<file path="config.mk">
export PLATFORM = asap7
export DESIGN_NAME = inst_fetch_unit
export DESIGN_NICKNAME = d
export VERILOG_FILES = /design/src/rtl/inst_fetch_unit.sv
export SDC_FILE = /design/constraint.sdc
export NUM_CORES = 1
export LEC_CHECK = 0
export BUFFER_PORTS_ARGS = -buffer_cell BUFx3_ASAP7_75t_R
export CORE_AREA = 2 2 24.8 25
export CORNER = BC
export DETAILED_ROUTE_END_ITERATION = 12
export DIE_AREA = 0 0 26.8 27
export PLACE_DENSITY = 0.66
export SKIP_LAST_GASP = 1
export SLEW_MARGIN = 10
export SYNTH_ARGS = -nofsm -noshare
export SYNTH_HDL_FRONTEND = slang
export SYNTH_SLANG_ARGS = --single-unit
</file>
<file path="constraint.sdc">
# times in ps, capacitances in fF
create_clock -name clk -period 350 [get_ports clk]
set_clock_uncertainty 5 [all_clocks]
set_input_delay 70 -clock clk [delete_from_list [all_inputs] [get_ports clk]]
set_output_delay 70 -clock clk [all_outputs]
set_load 5 [all_outputs]
</file>
<file path="src/rtl/inst_fetch_unit.sv">
// Instruction fetch initiator: owns the fetch PC, keeps at most one read in
// flight on the instruction memory port and queues returned words for decode.
module inst_fetch_unit #(
  parameter logic [31:0] RESET_PC = 32'h1eceb000,
  parameter int unsigned DEPTH    = 4
) (
  input  logic        clk,
  input  logic        rst,
  output logic [31:0] imem_addr,
  output logic [3:0]  imem_rmask,
  input  logic [31:0] imem_rdata,
  input  logic        imem_resp,
  input  logic        redirect_valid,
  input  logic [31:0] redirect_pc,
  output logic        instr_valid,
  output logic [31:0] instr,
  output logic [31:0] instr_pc,
  input  logic        instr_ready
);

  localparam int unsigned PTR_W = $clog2(DEPTH);
  localparam int unsigned CNT_W = PTR_W + 1;
  localparam logic [CNT_W-1:0] DEPTH_C = CNT_W'(DEPTH);
  localparam logic [3:0] RMASK_ALL = 4'b1111;

  typedef enum logic [1:0] {
    S_IDLE,
    S_WAIT,
    S_DISCARD
  } state_t;

  state_t           r_state;
  logic [31:0]      r_pc;
  logic [31:0]      r_addr;
  logic [3:0]       r_rmask;
  logic [CNT_W-1:0] r_count;
  logic [PTR_W-1:0] r_wr_ptr;
  logic [PTR_W-1:0] r_rd_ptr;
  logic [31:0]      r_fifo_instr [DEPTH];
  logic [31:0]      r_fifo_pc    [DEPTH];

  state_t           w_state_nx;
  logic [31:0]      w_pc_nx;
  logic [31:0]      w_addr_nx;
  logic [3:0]       w_rmask_nx;
  logic [CNT_W-1:0] w_count_nx;
  logic [PTR_W-1:0] w_wr_ptr_nx;
  logic [PTR_W-1:0] w_rd_ptr_nx;
  logic             w_push;

  logic             w_resp;
  logic             w_pop;
  logic [31:0]      w_target;
  logic [31:0]      w_addr_inc;
  logic [CNT_W-1:0] w_count_pop;
  logic [CNT_W-1:0] w_count_push;

  // A response only counts while a request is actually outstanding.
  assign w_resp       = imem_resp & (r_rmask != 4'b0000);
  assign w_pop        = instr_valid & instr_ready & ~redirect_valid;
  assign w_target     = redirect_pc & 32'hFFFF_FFFC;
  assign w_addr_inc   = r_addr + 32'd4;
  assign w_count_pop  = r_count - CNT_W'(w_pop);
  assign w_count_push = w_count_pop + CNT_W'(1);

  always_comb begin
    w_state_nx  = r_state;
    w_pc_nx     = r_pc;
    w_addr_nx   = r_addr;
    w_rmask_nx  = r_rmask;
    w_count_nx  = w_count_pop;
    w_wr_ptr_nx = r_wr_ptr;
    w_rd_ptr_nx = r_rd_ptr + PTR_W'(w_pop);
    w_push      = 1'b0;

    if (redirect_valid) begin
      w_count_nx  = '0;
      w_wr_ptr_nx = '0;
      w_rd_ptr_nx = '0;
      w_pc_nx     = w_target;
    end

    case (r_state)
      S_IDLE: begin
        if (redirect_valid) begin
          w_rmask_nx = RMASK_ALL;
          w_addr_nx  = w_target;
          w_state_nx = S_WAIT;
        end else if (w_count_pop < DEPTH_C) begin
          w_rmask_nx = RMASK_ALL;
          w_addr_nx  = r_pc;
          w_state_nx = S_WAIT;
        end
      end

      S_WAIT: begin
        if (w_resp) begin
          if (redirect_valid) begin
            w_addr_nx = w_target;
          end else begin
            w_push      = 1'b1;
            w_pc_nx     = w_addr_inc;
            w_count_nx  = w_count_push;
            w_wr_ptr_nx = r_wr_ptr + PTR_W'(1);
            // Chain the next fetch on the same edge while credit remains.
            if (w_count_push < DEPTH_C) begin
              w_addr_nx = w_addr_inc;
            end else begin
              w_rmask_nx = 4'b0000;
              w_state_nx = S_IDLE;
            end
          end
        end else if (redirect_valid) begin
          w_state_nx = S_DISCARD;
        end
      end

      S_DISCARD: begin
        // Stale data is dropped; the FIFO is empty so the target can issue.
        if (w_resp) begin
          w_addr_nx  = redirect_valid ? w_target : r_pc;
          w_state_nx = S_WAIT;
        end
      end

      default: begin
        w_rmask_nx = 4'b0000;
        w_state_nx = S_IDLE;
      end
    endcase
  end

  always_ff @(posedge clk) begin
    if (rst) begin
      r_state  <= S_IDLE;
      r_pc     <= RESET_PC;
      r_addr   <= RESET_PC;
      r_rmask  <= 4'b0000;
      r_count  <= '0;
      r_wr_ptr <= '0;
      r_rd_ptr <= '0;
    end else begin
      r_state  <= w_state_nx;
      r_pc     <= w_pc_nx;
      r_addr   <= w_addr_nx;
      r_rmask  <= w_rmask_nx;
      r_count  <= w_count_nx;
      r_wr_ptr <= w_wr_ptr_nx;
      r_rd_ptr <= w_rd_ptr_nx;
    end
  end

  // Storage carries no reset; validity is tracked by r_count alone.
  always_ff @(posedge clk) begin
    if (w_push) begin
      r_fifo_instr[r_wr_ptr] <= imem_rdata;
      r_fifo_pc[r_wr_ptr]    <= r_addr;
    end
  end

  assign imem_addr   = r_addr;
  assign imem_rmask  = r_rmask;
  assign instr_valid = (r_count != '0);
  assign instr       = r_fifo_instr[r_rd_ptr];
  assign instr_pc    = r_fifo_pc[r_rd_ptr];

endmodule

</file>
=== Word-level counts from Yosys, hierarchy flattened ===
Memory sizes are Yosys's and may differ from the RTL's. A register that Yosys moved wholly into a read port is not among the register bits.
Cells that the tools add are included.

* Output and inout bits: 101
* Memories kept: 2
* Bits in registers: 77
* Logic and storage cells: 80
* Memory bits (writable): 256
* Bits of input ports: 69

* Reductions and logical operators: 8
* Eq/ne operators: 11
* $lt $le $gt $ge: 2
* Add/sub/neg operators: 5
* Mux-type cells: 40
* Bitwise logic cells: 5

{| class="wikitable"
|+ Memory list
! memory !! words !! width !! rd ports !! clocked after Yosys merged registers in !! write ports !! RTL line !! text
|-
| r_fifo_instr || 4 || 32 || 1 || 1 || 1 || 39 || <nowiki>logic [31:0] r_fifo_instr [DEPTH];</nowiki>
|-
| r_fifo_pc || 4 || 32 || 1 || 1 || 1 || 40 || <nowiki>logic [31:0] r_fifo_pc [DEPTH];</nowiki>
|}

{| class="wikitable"
|+ Operators with widths
! cell !! count
|-
| $mux W32 || 10
|-
| $pmux W32 S3 || 1
|-
| $add A32 B3 Y32 const B || 1
|-
| $mux W2 || 13
|-
| $mux W4 || 5
|-
| $ne A3 B3 Y1 const B || 5
|-
| $reduce_and A5 Y1 || 3
|-
| $mux W3 || 4
|-
| $pmux W4 S3 || 1
|-
| $ne A2 B2 Y1 const B || 4
|-
| $lt A3 B3 Y1 const B || 2
|-
| $pmux W2 S3 || 1
|-
| $reduce_bool A3 Y1 || 2
|-
| $mux W1 || 5
|-
| $reduce_bool A4 Y1 || 1
|-
| $add A3 B1 Y3 const B || 1
|-
| $and A1 B1 Y1 || 3
|-
| $sub A3 B1 Y3 || 1
|-
| $add A2 B1 Y2 || 1
|-
| $add A2 B1 Y2 const B || 1
|-
| $eq A2 B1 Y1 const B || 1
|-
| $eq A2 B2 Y1 const B || 1
|-
| $logic_not A2 Y1 || 1
|-
| $not A1 Y1 || 2
|-
| $reduce_or A2 Y1 || 1
|}

=== Longest topological paths before layout ===
Gate-level depths: netlist (run 1).

* Depth in word-level cells: 10
* Mapped depth: 10
* Gate-level depth less buffers: 6

=== Worst setup path before layout (run 1) ===
No wires, ideal clock.

* Kind: register to register
* From: register r_addr[21] (netlist: imem_addr[21])
* To: register r_addr[31] (netlist: imem_addr[31])
* Stages on the path, launching flop included: 9
* Setup slack: 86.9 ps
* Library setup time: 14.8 ps
* Arrival: 243.3 ps
* Path buffers: 2
* Required time: 330.2 ps
* Clock period less this slack: 263.1 ps
* Cell sequence: DFFHQNx1 -> OR5x1 -> BUFx3 -> OR3x1 -> OR5x1 -> BUFx3 -> OR5x1 -> OA211x2 -> OAI21x1

* Cells in the longest elaborated chain, start to end: 5

{| class="wikitable"
|+ Ends and longest elaborated chain
! item !! RTL line !! text
|-
| from (decl) || 34 || <nowiki>logic [31:0] r_addr;</nowiki>
|-
| from (signal assigned) || 145 || <nowiki>r_addr <= w_addr_nx;</nowiki>
|-
| $add A32 B3 Y32 || 62 || <nowiki>assign w_addr_inc = r_addr + 32'd4;</nowiki>
|-
| $mux W32 || 106 || <nowiki>if (w_count_push < DEPTH_C) begin</nowiki>
|-
| $mux W32 || 98 || <nowiki>if (redirect_valid) begin</nowiki>
|-
| $mux W32 || 97 || <nowiki>if (w_resp) begin</nowiki>
|-
| $pmux W32 S3 || 83 || <nowiki>case (r_state)</nowiki>
|}

Every way passes these cells. The select of a mux whose other input is x is not followed.
A chain may end at the register's enable or synchronous reset.

==> flow_summary.ini, run 1 <==
[outcome]
status = completed

[grt]
grt_pass1_wl_mm = 7.948
grt_start_max_net_pins = 67
gr-total-overflow = 0
grt_pass1_vias = 14800
grt_use_total_pct = 8.263

[yosys]
synth_top_area_share_pct = 40.74
async_flop_share_pct = 0
yosysMostFrequentCell = DFFHQNx1
ys_seq_elements = 330
synth_area_um2 = 236.2
syn_area_per_cell_um2 = 0.1228
synthCells = 1923
ys_top_cells_by_count = DFFHQNx1 (330), AO21x1 (289), NAND2x1 (230)
yosys.cell_types.count = 33
ys_seq_area_share_pct = 40.74
ys.flop_type = DFFHQNx1
synth_top_area_cell = DFFHQNx1
ys_warn_count = 1
syn_nets = 1992
yosys-top-cells-area = DFFHQNx1 (41%), AO21x1 (11%), NAND2x1 (8.5%)

[placed_design]
dp_cells = 2145
hpwl_mm = 3.581
post_dp_cell_area_um2 = 248.9
portBuffers = 167
gp_congestion = 0.5758

[setup_path]
slowest_delay_ps = 60
arrival_ps = 258
cp_common_cell = BUFx6f
crit_slowest_cell = DFFHQNx3
crit_type = reg -> out
r2r_slack_ps = 63
worst_setup_path_end_kind = output pin
path_cells = BUFx6f -> BUFx6f -> NAND2x1 -> OA211x2 -> AO21x1 -> BUFx3
critPathMaxFanout = 40
required_ps = 275
cp-start-kind = flop

[clock_network]
postCtsSetupBuffers = 0
post_cts_resized = 0
ctsHoldBuffers = 0
path_clk_slew_ps = 17
cts_tree = built
cts_sinks = 330
htree_levels = 1
clockBufferDepth = 3
cts_buffers = 19
clkLatencyLatePin_ps = 68
cts_root_buf = BUFx8

[finish]
nets = 2072
fillerInstances = 2638
instances_no_fill = 2182
num_antenna_cells = 0
drive_gt1_share_pct = 32.47
fin_area_um2 = 257.3
final_util_pct = 49.90
synthToLayoutAreaGrowth_pct = 8.913

[run]
cap_violations = 0

[power_and_ir_drop]
power_density_nw_per_um2 = 15370
ir_drop_v = 0.004787
power.static_leakage_nw = 176.7

[floorplan]
die_w_um = 26.80
dieArea_um2 = 723.6
pin_count = 170
core_um2 = 515.6
dieHeight_um = 27
rows = 84
initial_core_util_pct = 45.81

[drt]
wirelength_mm = 5.165
drt_first_pass_iters = 4
wl_per_cell_um = 2.367
drt_iter0_markers = 369
ant_nets = 0
vias = 16380
via_per_inst = 7.508
remaining_drc_errors = 0

[timing]
final_hold_viol_count = 0
finalSetupTns_ps = 0
fmax_mhz = 3003
setup_viol = 0
grt_setup_unrepaired = no
finalCritPeriodShare_pct = 95.15
slew_headroom_pct = 49.03
tightest_slew_ps = 163.1
finalCriticalPeriod_ps = 333.0
drv_slew = 0

[min_path]
hold_path.class = in -> reg
## worst max-delay path, delay by kind of cell (launching register included)
kind / cells / cell delay [ps]
AND/OR/NAND/NOR: 1 / 19
buffers and inverters: 3 / 62
flip-flops: 1 / 60
AO/OA/AOI/OAI: 2 / 35
## cells by family after synthesis
group | after synthesis | synth area share (%)
DFF | 330 | 40.74
xor gates and xnor gates | 15 | 1.018
AOI/OAI and AO/OA | 624 | 26.89
and+or+nand+nor | 609 | 22.88
buffers and inverters | 345 | 8.475
## metal layers
| metal | GRT usage, % | wire (um) |
|---|---|---|
| M7 | 0 | 0 |
| M6 | 0 | 0 |
| M5 | 1.362 | 119 |
| M4 | 2.404 | 464 |
| M3 | 16.46 | 2400 |
| M2 | 19.81 | 2180 |
## path summary, 6_finish.rpt
path / startpoint / end / depth (start not counted)
worst max-delay path: r_rd_ptr[1]$_SDFF_PP0_ / instr_pc[5] / 6
worst min-delay path: imem_rdata[15] / r_fifo_instr[2][15]$_DFFE_PP_ / 2
worst max register to register: imem_addr[18]$_SDFFE_PP1P_ / imem_addr[31]$_SDFFE_PP0P_ / 6
worst min register to register: r_fifo_instr[3][22]$_DFFE_PP_ / r_fifo_instr[3][22]$_DFFE_PP_ / 2
## per-stage QoR
stage                     total power, mW  setup WS, ps  hold slack (ps)
after CTS                           3.981         2.323            4.556
final                               3.953         16.97            8.329
after global routing                4.063         7.489            4.217
after global placement              2.937         48.18            39.30
after detailed placement            2.942         46.22            39.20
after floorplan                     2.633         86.87            38.36
## report_power, final
group | leakage (nW) | internal [mW] | switching [mW] | total (mW)
registers | 47.8 | 1.68 | 0.0856 | 1.76
logic | 122 | 0.535 | 0.585 | 1.12
clock network | 7.05 | 0.557 | 0.513 | 1.07
## flip-flops by register name (all words and copies together), names as in the netlist
| register | flops |
|---|---|
| imem_rmask | 1 |
| r_wr_ptr | 2 |
| r_fifo_instr | 128 |
| r_pc | 32 |
| r_count | 3 |
| r_fifo_pc | 128 |
| r_state | 2 |
| imem_addr | 32 |
| r_rd_ptr | 2 |
## area by class of cell
type,instances,area (um2),share of cell area (%)
tap,168,4.899,1.904
clock buffer,29,6.998,2.720
sequential,330,96.27,37.42
inverter,181,7.917,3.077
clock inverter,3,0.7436,0.2890
timing repair buffer,223,20.38,7.923
multi-input combinational,1248,120.1,46.66
## layout by cell type (no fill, tap or decap), types with 2 or more instances in the layout
cell type,count
OA211x2,97
AND4x1,7
OR2x2,20
NOR2x1,160
OAI22x1,2
AO33x2,2
BUFx4f,2
AND3x2,2
XNOR2x2,14
BUFx6f,15
NAND2x1,230
AO22x1,7
INVx1,181
BUFx3,208
AND2x2,89
AND3x1,23
OAI21x1,17
BUFx2,6
AOI211x1,7
BUFx16f,16
BUFx8,3
OR3x1,53
OR5x1,6
OR4x1,11
AOI221x1,2
OA21x2,167
NOR3x1,3
AO21x1,289
AND4x2,2
AOI21x1,9
AO221x1,22
DFFHQNx1,328
(Power assumes the default switching activity.)
==> run 2: changes to the inputs <==
- CELL_PAD_IN_SITES_DETAIL_PLACEMENT: unset -> 1
- CELL_PAD_IN_SITES_GLOBAL_PLACEMENT: unset -> 1
- HOLD_SLACK_MARGIN: unset -> 5.0
- PLACE_DENSITY: 0.66 -> unset
- PLACE_DENSITY_LB_ADDON: unset -> 0.1
==> run 2 against run 1 <==
Die area unchanged. Non-clock buffer count increased by 17. Sequential share of layout area decreased by 0.27 points. Final cell count increased by 0.82%. Critical path depth decreased by 1. Largest cell class unchanged. Critical path type unchanged. Total power increased by 1.7%. Largest power group unchanged.
==> flow_summary.ini, run 2 (synthesis gave the netlist of run 1 again) <==
[setup_path]
required_ps = 275
critPathMaxFanout = 21
worst_setup_path_end_kind = output pin
crit_type = reg -> out
reg2regPathDepth = 8
r2r_slack_ps = 41
cp-start-kind = flop
arrival_ps = 258

[finish]
nets = 2089
fin_area_um2 = 259.1
final_common_cell = DFFHQNx1
drive_gt1_share_pct = 33.07
reg_top3 = r_fifo_instr: 128 flops, r_fifo_pc: 128 flops
synthToLayoutAreaGrowth_pct = 9.703
num_antenna_cells = 0
instances_no_fill = 2200
fillerInstances = 3469
final_util_pct = 50.26
layout_common_cells = DFFHQNx1 (328), AO21x1 (289), NAND2x1 (230), BUFx3 (203), INVx1 (181)

[drt]
drt_first_pass_iters = 4
remaining_drc_errors = 0
via_per_inst = 7.626
drt_iter0_markers = 354
wirelength_mm = 5.578
ant_nets = 0
vias = 16780
wl_per_cell_um = 2.535

[outcome]
status = completed

[floorplan]
initial_core_util_pct = 45.81
core_um2 = 515.6
dieArea_um2 = 723.6
die_w_um = 26.80
pin_count = 170
rows = 84
dieHeight_um = 27

[clock_network]
cts_tree = built
post_cts_resized = 0
htree_levels = 1
clkLatencyLatePin_ps = 70
cts_root_buf = BUFx8
cts_buffers = 19
clockBufferDepth = 3
cts_sinks = 330
path_clk_slew_ps = 16

[placed_design]
dp_slack_ps = 42.32
dp_cells = 2150
post_dp_cell_area_um2 = 249.8
portBuffers = 167
hpwl_mm = 3.833
gp_congestion = 0.5625

[run]
cap_violations = 0

[timing]
slew_headroom_pct = 51.92
finalCritPeriodShare_pct = 95.04
hold_slack_ps = 9.185
finalWorstSetupSlack_ps = 17.35
finalSetupTns_ps = 0
fmax_mhz = 3006
drv_slew = 0
tightest_slew_ps = 153.8
setup_viol = 0
final_hold_viol_count = 0
finalCriticalPeriod_ps = 332.6
grt_setup_unrepaired = no

[min_path]
hold_depth = 2
hold_path.class = in -> reg

[grt]
grt_start_max_net_pins = 67
gr-total-overflow = 0
grt_pass1_wl_mm = 8.491
grt_pass1_vias = 15470
grt_use_total_pct = 8.897

[power_and_ir_drop]
power_density_nw_per_um2 = 15520
total_power_mw = 4.021
power.static_leakage_nw = 178.8
ir_drop_v = 0.004621
==> run 2: path summary, 6_finish.rpt <==
check | start | to
hold / removal | imem_rdata[7] | r_fifo_instr[1][7]$_DFFE_PP_
setup / recovery | r_rd_ptr[0]$_SDFF_PP0_ | instr[28]
setup reg to reg | r_state[0]$_SDFFE_PP0P_ | r_fifo_pc[1][25]$_DFFE_PP_
hold reg to reg | r_fifo_instr[3][18]$_DFFE_PP_ | r_fifo_instr[3][18]$_DFFE_PP_
==> run 2: report_power, final <==
group	switching [mW]	total [mW]	internal, mW
Sequential	0.0858	1.76	1.68
Combinational	0.594	1.13	0.539
Clock	0.546	1.12	0.578
Total	1.23	4.02	2.80
==> run 2: cell type report <==
class	instances	area (um2)	share of cell area [%]
clock buffers	26	6.984	2.695
clock inverters	7	1.021	0.3939
inverters	181	7.917	3.055
multi-input cells	1248	120.1	46.33
flip-flops and latches	330	96.27	37.15
well taps	168	4.899	1.891
repair buffers	240	21.99	8.485
==> run 2: per-layer routing <==
metal	GRT usage, %	vias to the layer above	wire length (um)
M1	-	6566	-
M2	21.26	9358	2369
M3	18.24	735	2657
M4	2.320	114	439
M5	1.121	4	112
M6	0	0	0
M7	0	-	0
==> run 2: what timing repair did <==
action	4_1_cts	5_1_grt
hold buffers	13	3
endpoints found under the hold margin	22	3
setup buffers	0	1
setup endpoints to repair	0	28
==> run 2: critical path: stages, from the launching register on <==
cell	delay (ps)
DFFHQNx2	42
INVx1	32
BUFx3	36
OA211x2	37
AO21x1	18
BUFx3	18
==> run 3: changes to the inputs <==
- clock period: 350 -> 320 ps (I/O delays scaled with it)
==> run 3 against run 2 <==
First-iteration DRC count increased by 16%. Clock power increased by 17%. Global-route usage increased by 0.11 points. Utilization increased by 1.0 points. Sequential power increased by 9.7%. Hold slack improved by 5.4 ps. Non-clock buffer count increased by 34. Critical endpoint is now instr[11]. Sequential share of layout area decreased by 0.73 points. Register-to-register slack improved by 9 ps. Wire length increased by 1.8%. Final cell count increased by 1.5%.
==> flow_summary.ini, run 3 (synthesis gave the netlist of run 1 again) <==
[outcome]
status = completed

[drt]
vias = 16990
ant_nets = 0
wl_per_cell_um = 2.541
wl_m4_um = 415
wirelength_mm = 5.676
remaining_drc_errors = 0
drt_first_pass_iters = 4
via_per_inst = 7.603
wl_m2_mm = 2.433
m3_length_mm = 2.692
drt_iter0_markers = 409

[min_path]
hold_path.class = in -> reg
hold_path_startpoint = redirect_pc[8]

[floorplan]
die_w_um = 26.80
rows = 84
dieHeight_um = 27
core_um2 = 515.6
pin_count = 170
dieArea_um2 = 723.6
initial_core_util_pct = 45.81

[timing]
grt_setup_unrepaired = yes
fmax_mhz = 3179
finalCritPeriodShare_pct = 98.29
tightest_slew_ps = 150.6
slew_headroom_pct = 52.93
drv_slew = 0
finalCriticalPeriod_ps = 314.5
setup_viol = 0
finalWorstSetupSlack_ps = 5.481
final_hold_viol_count = 0

[power_and_ir_drop]
combPwrFrac_pct = 27.9
power_switching_mw = 1.319
power_frac_clock_pct = 29.2
ir_drop_v = 0.005015
power_switching_share_pct = 29.35
power_density_nw_per_um2 = 17000
power.static_leakage_nw = 186.3
total_power_mw = 4.493
p_seq_share_pct = 42.9
internal_power_mw = 3.174

[setup_path]
path_cells = BUFx6f -> BUFx12f -> NAND2x2 -> OA211x2 -> AO21x1 -> BUFx3
required_ps = 251
crit_start = r_rd_ptr[1]$_SDFF_PP0_
crit_buf_inv = 3
slowest_delay_ps = 54
crit_type = reg -> out
cp-start-kind = flop
crit_slowest_cell = DFFHQNx3
r2r_start = r_state[0]$_SDFFE_PP0P_
worst_setup_path_end_kind = output pin
r2r_slack_ps = 50
critPathMaxFanout = 48
cpLargestDelayFamily = buffers and inverters
arrival_ps = 246

[placed_design]
hpwl_mm = 3.857
gp_congestion = 0.5757
dp_slack_ps = 30.76
portBuffers = 167

[grt]
grt_pass1_wl_mm = 8.599
grt_pass1_vias = 16010
grt_start_max_net_pins = 73
grt_use_total_pct = 9.012
gr-total-overflow = 0

[finish]
num_antenna_cells = 0
reg_top3 = r_fifo_instr: 128 flops, r_fifo_pc: 128 flops
fillerInstances = 3504
nets = 2123
final_common_cell = DFFHQNx1
drive_gt1_share_pct = 34.70
layout_common_cells = DFFHQNx1 (328), AO21x1 (289), NAND2x1 (219), BUFx3 (212), INVx1 (181)
synthToLayoutAreaGrowth_pct = 11.89

[clock_network]
cts_root_buf = BUFx8
cts_sinks = 330
htree_levels = 1
path_clk_slew_ps = 15
clockBufferDepth = 3
cts_tree = built
clkLatencyLatePin_ps = 69
cts_buffers = 19

[run]
cap_violations = 0
[run 3: path summary, 6_finish.rpt]
kind	to	cells past startpoint
setup reg to reg	imem_addr[20]$_SDFFE_PP0P_	6
hold reg to reg	r_fifo_instr[3][19]$_DFFE_PP_	2
setup / recovery	instr[11]	6
hold / removal	r_pc[8]$_SDFF_PP0_	3
[run 3: stage by stage]
step                      instances  hold WS [ps]  instance area [um2]  TNS (ps)  util (%)
final                          2234         14.58                264.3         0     51.26
after global routing           2234         10.96                264.3    -2.507     51.26
after CTS                      2226         5.902                261.9         0     50.80
after detailed placement       2157         39.28                250.5         0     48.59
after global placement         2157         39.19                250.5         0     48.59
after floorplan                1923         38.36                236.2         0         -
[run 3: timing repair]
action	CTS	global route
cloned	0	3
setup buffers	2	3
pin swaps	0	10
endpoints found under the hold margin	64	2
gates resized for setup	0	23
endpoints found under the setup margin	20	62
hold buffers	34	2
[run 3: area by class of cell]
class	instances	area (um2)	area share, %
tap	168	4.899	1.854
multi-input combinational	1248	120.7	45.67
clock buffer	32	8.384	3.172
clock inverter	1	0.3499	0.1324
timing repair buffer	274	25.78	9.753
sequential	330	96.27	36.43
inverter	181	7.917	2.996
[run 3: power groups by stage]
stage,logic [mW],clock network [mW],registers (mW)
6_report,1.26,1.31,1.93
3_5_place_dp,1.25,0,1.98
5_1_grt,1.31,1.37,1.93
2_1_floorplan,0.927,0,1.95
4_1_cts,1.27,1.33,1.93
3_3_place_gp,1.24,0,1.98
[run 3: layer usage]
layer / up-vias / global-route usage, % / share of wire, %
M7: - / 0 / 0
M6: 0 / 0 / 0
M5: 0 / 1.553 / 2.4
M4: 132 / 2.062 / 7.3
M3: 713 / 18.43 / 47
M2: 9506 / 21.49 / 43
M1: 6634 / - / -
[run 3: tightest hold or removal path, delay by kind of cell]
kind                   cells  cell delay, ps
buffers and inverters      1              10
AO/OA/AOI/OAI              2              26
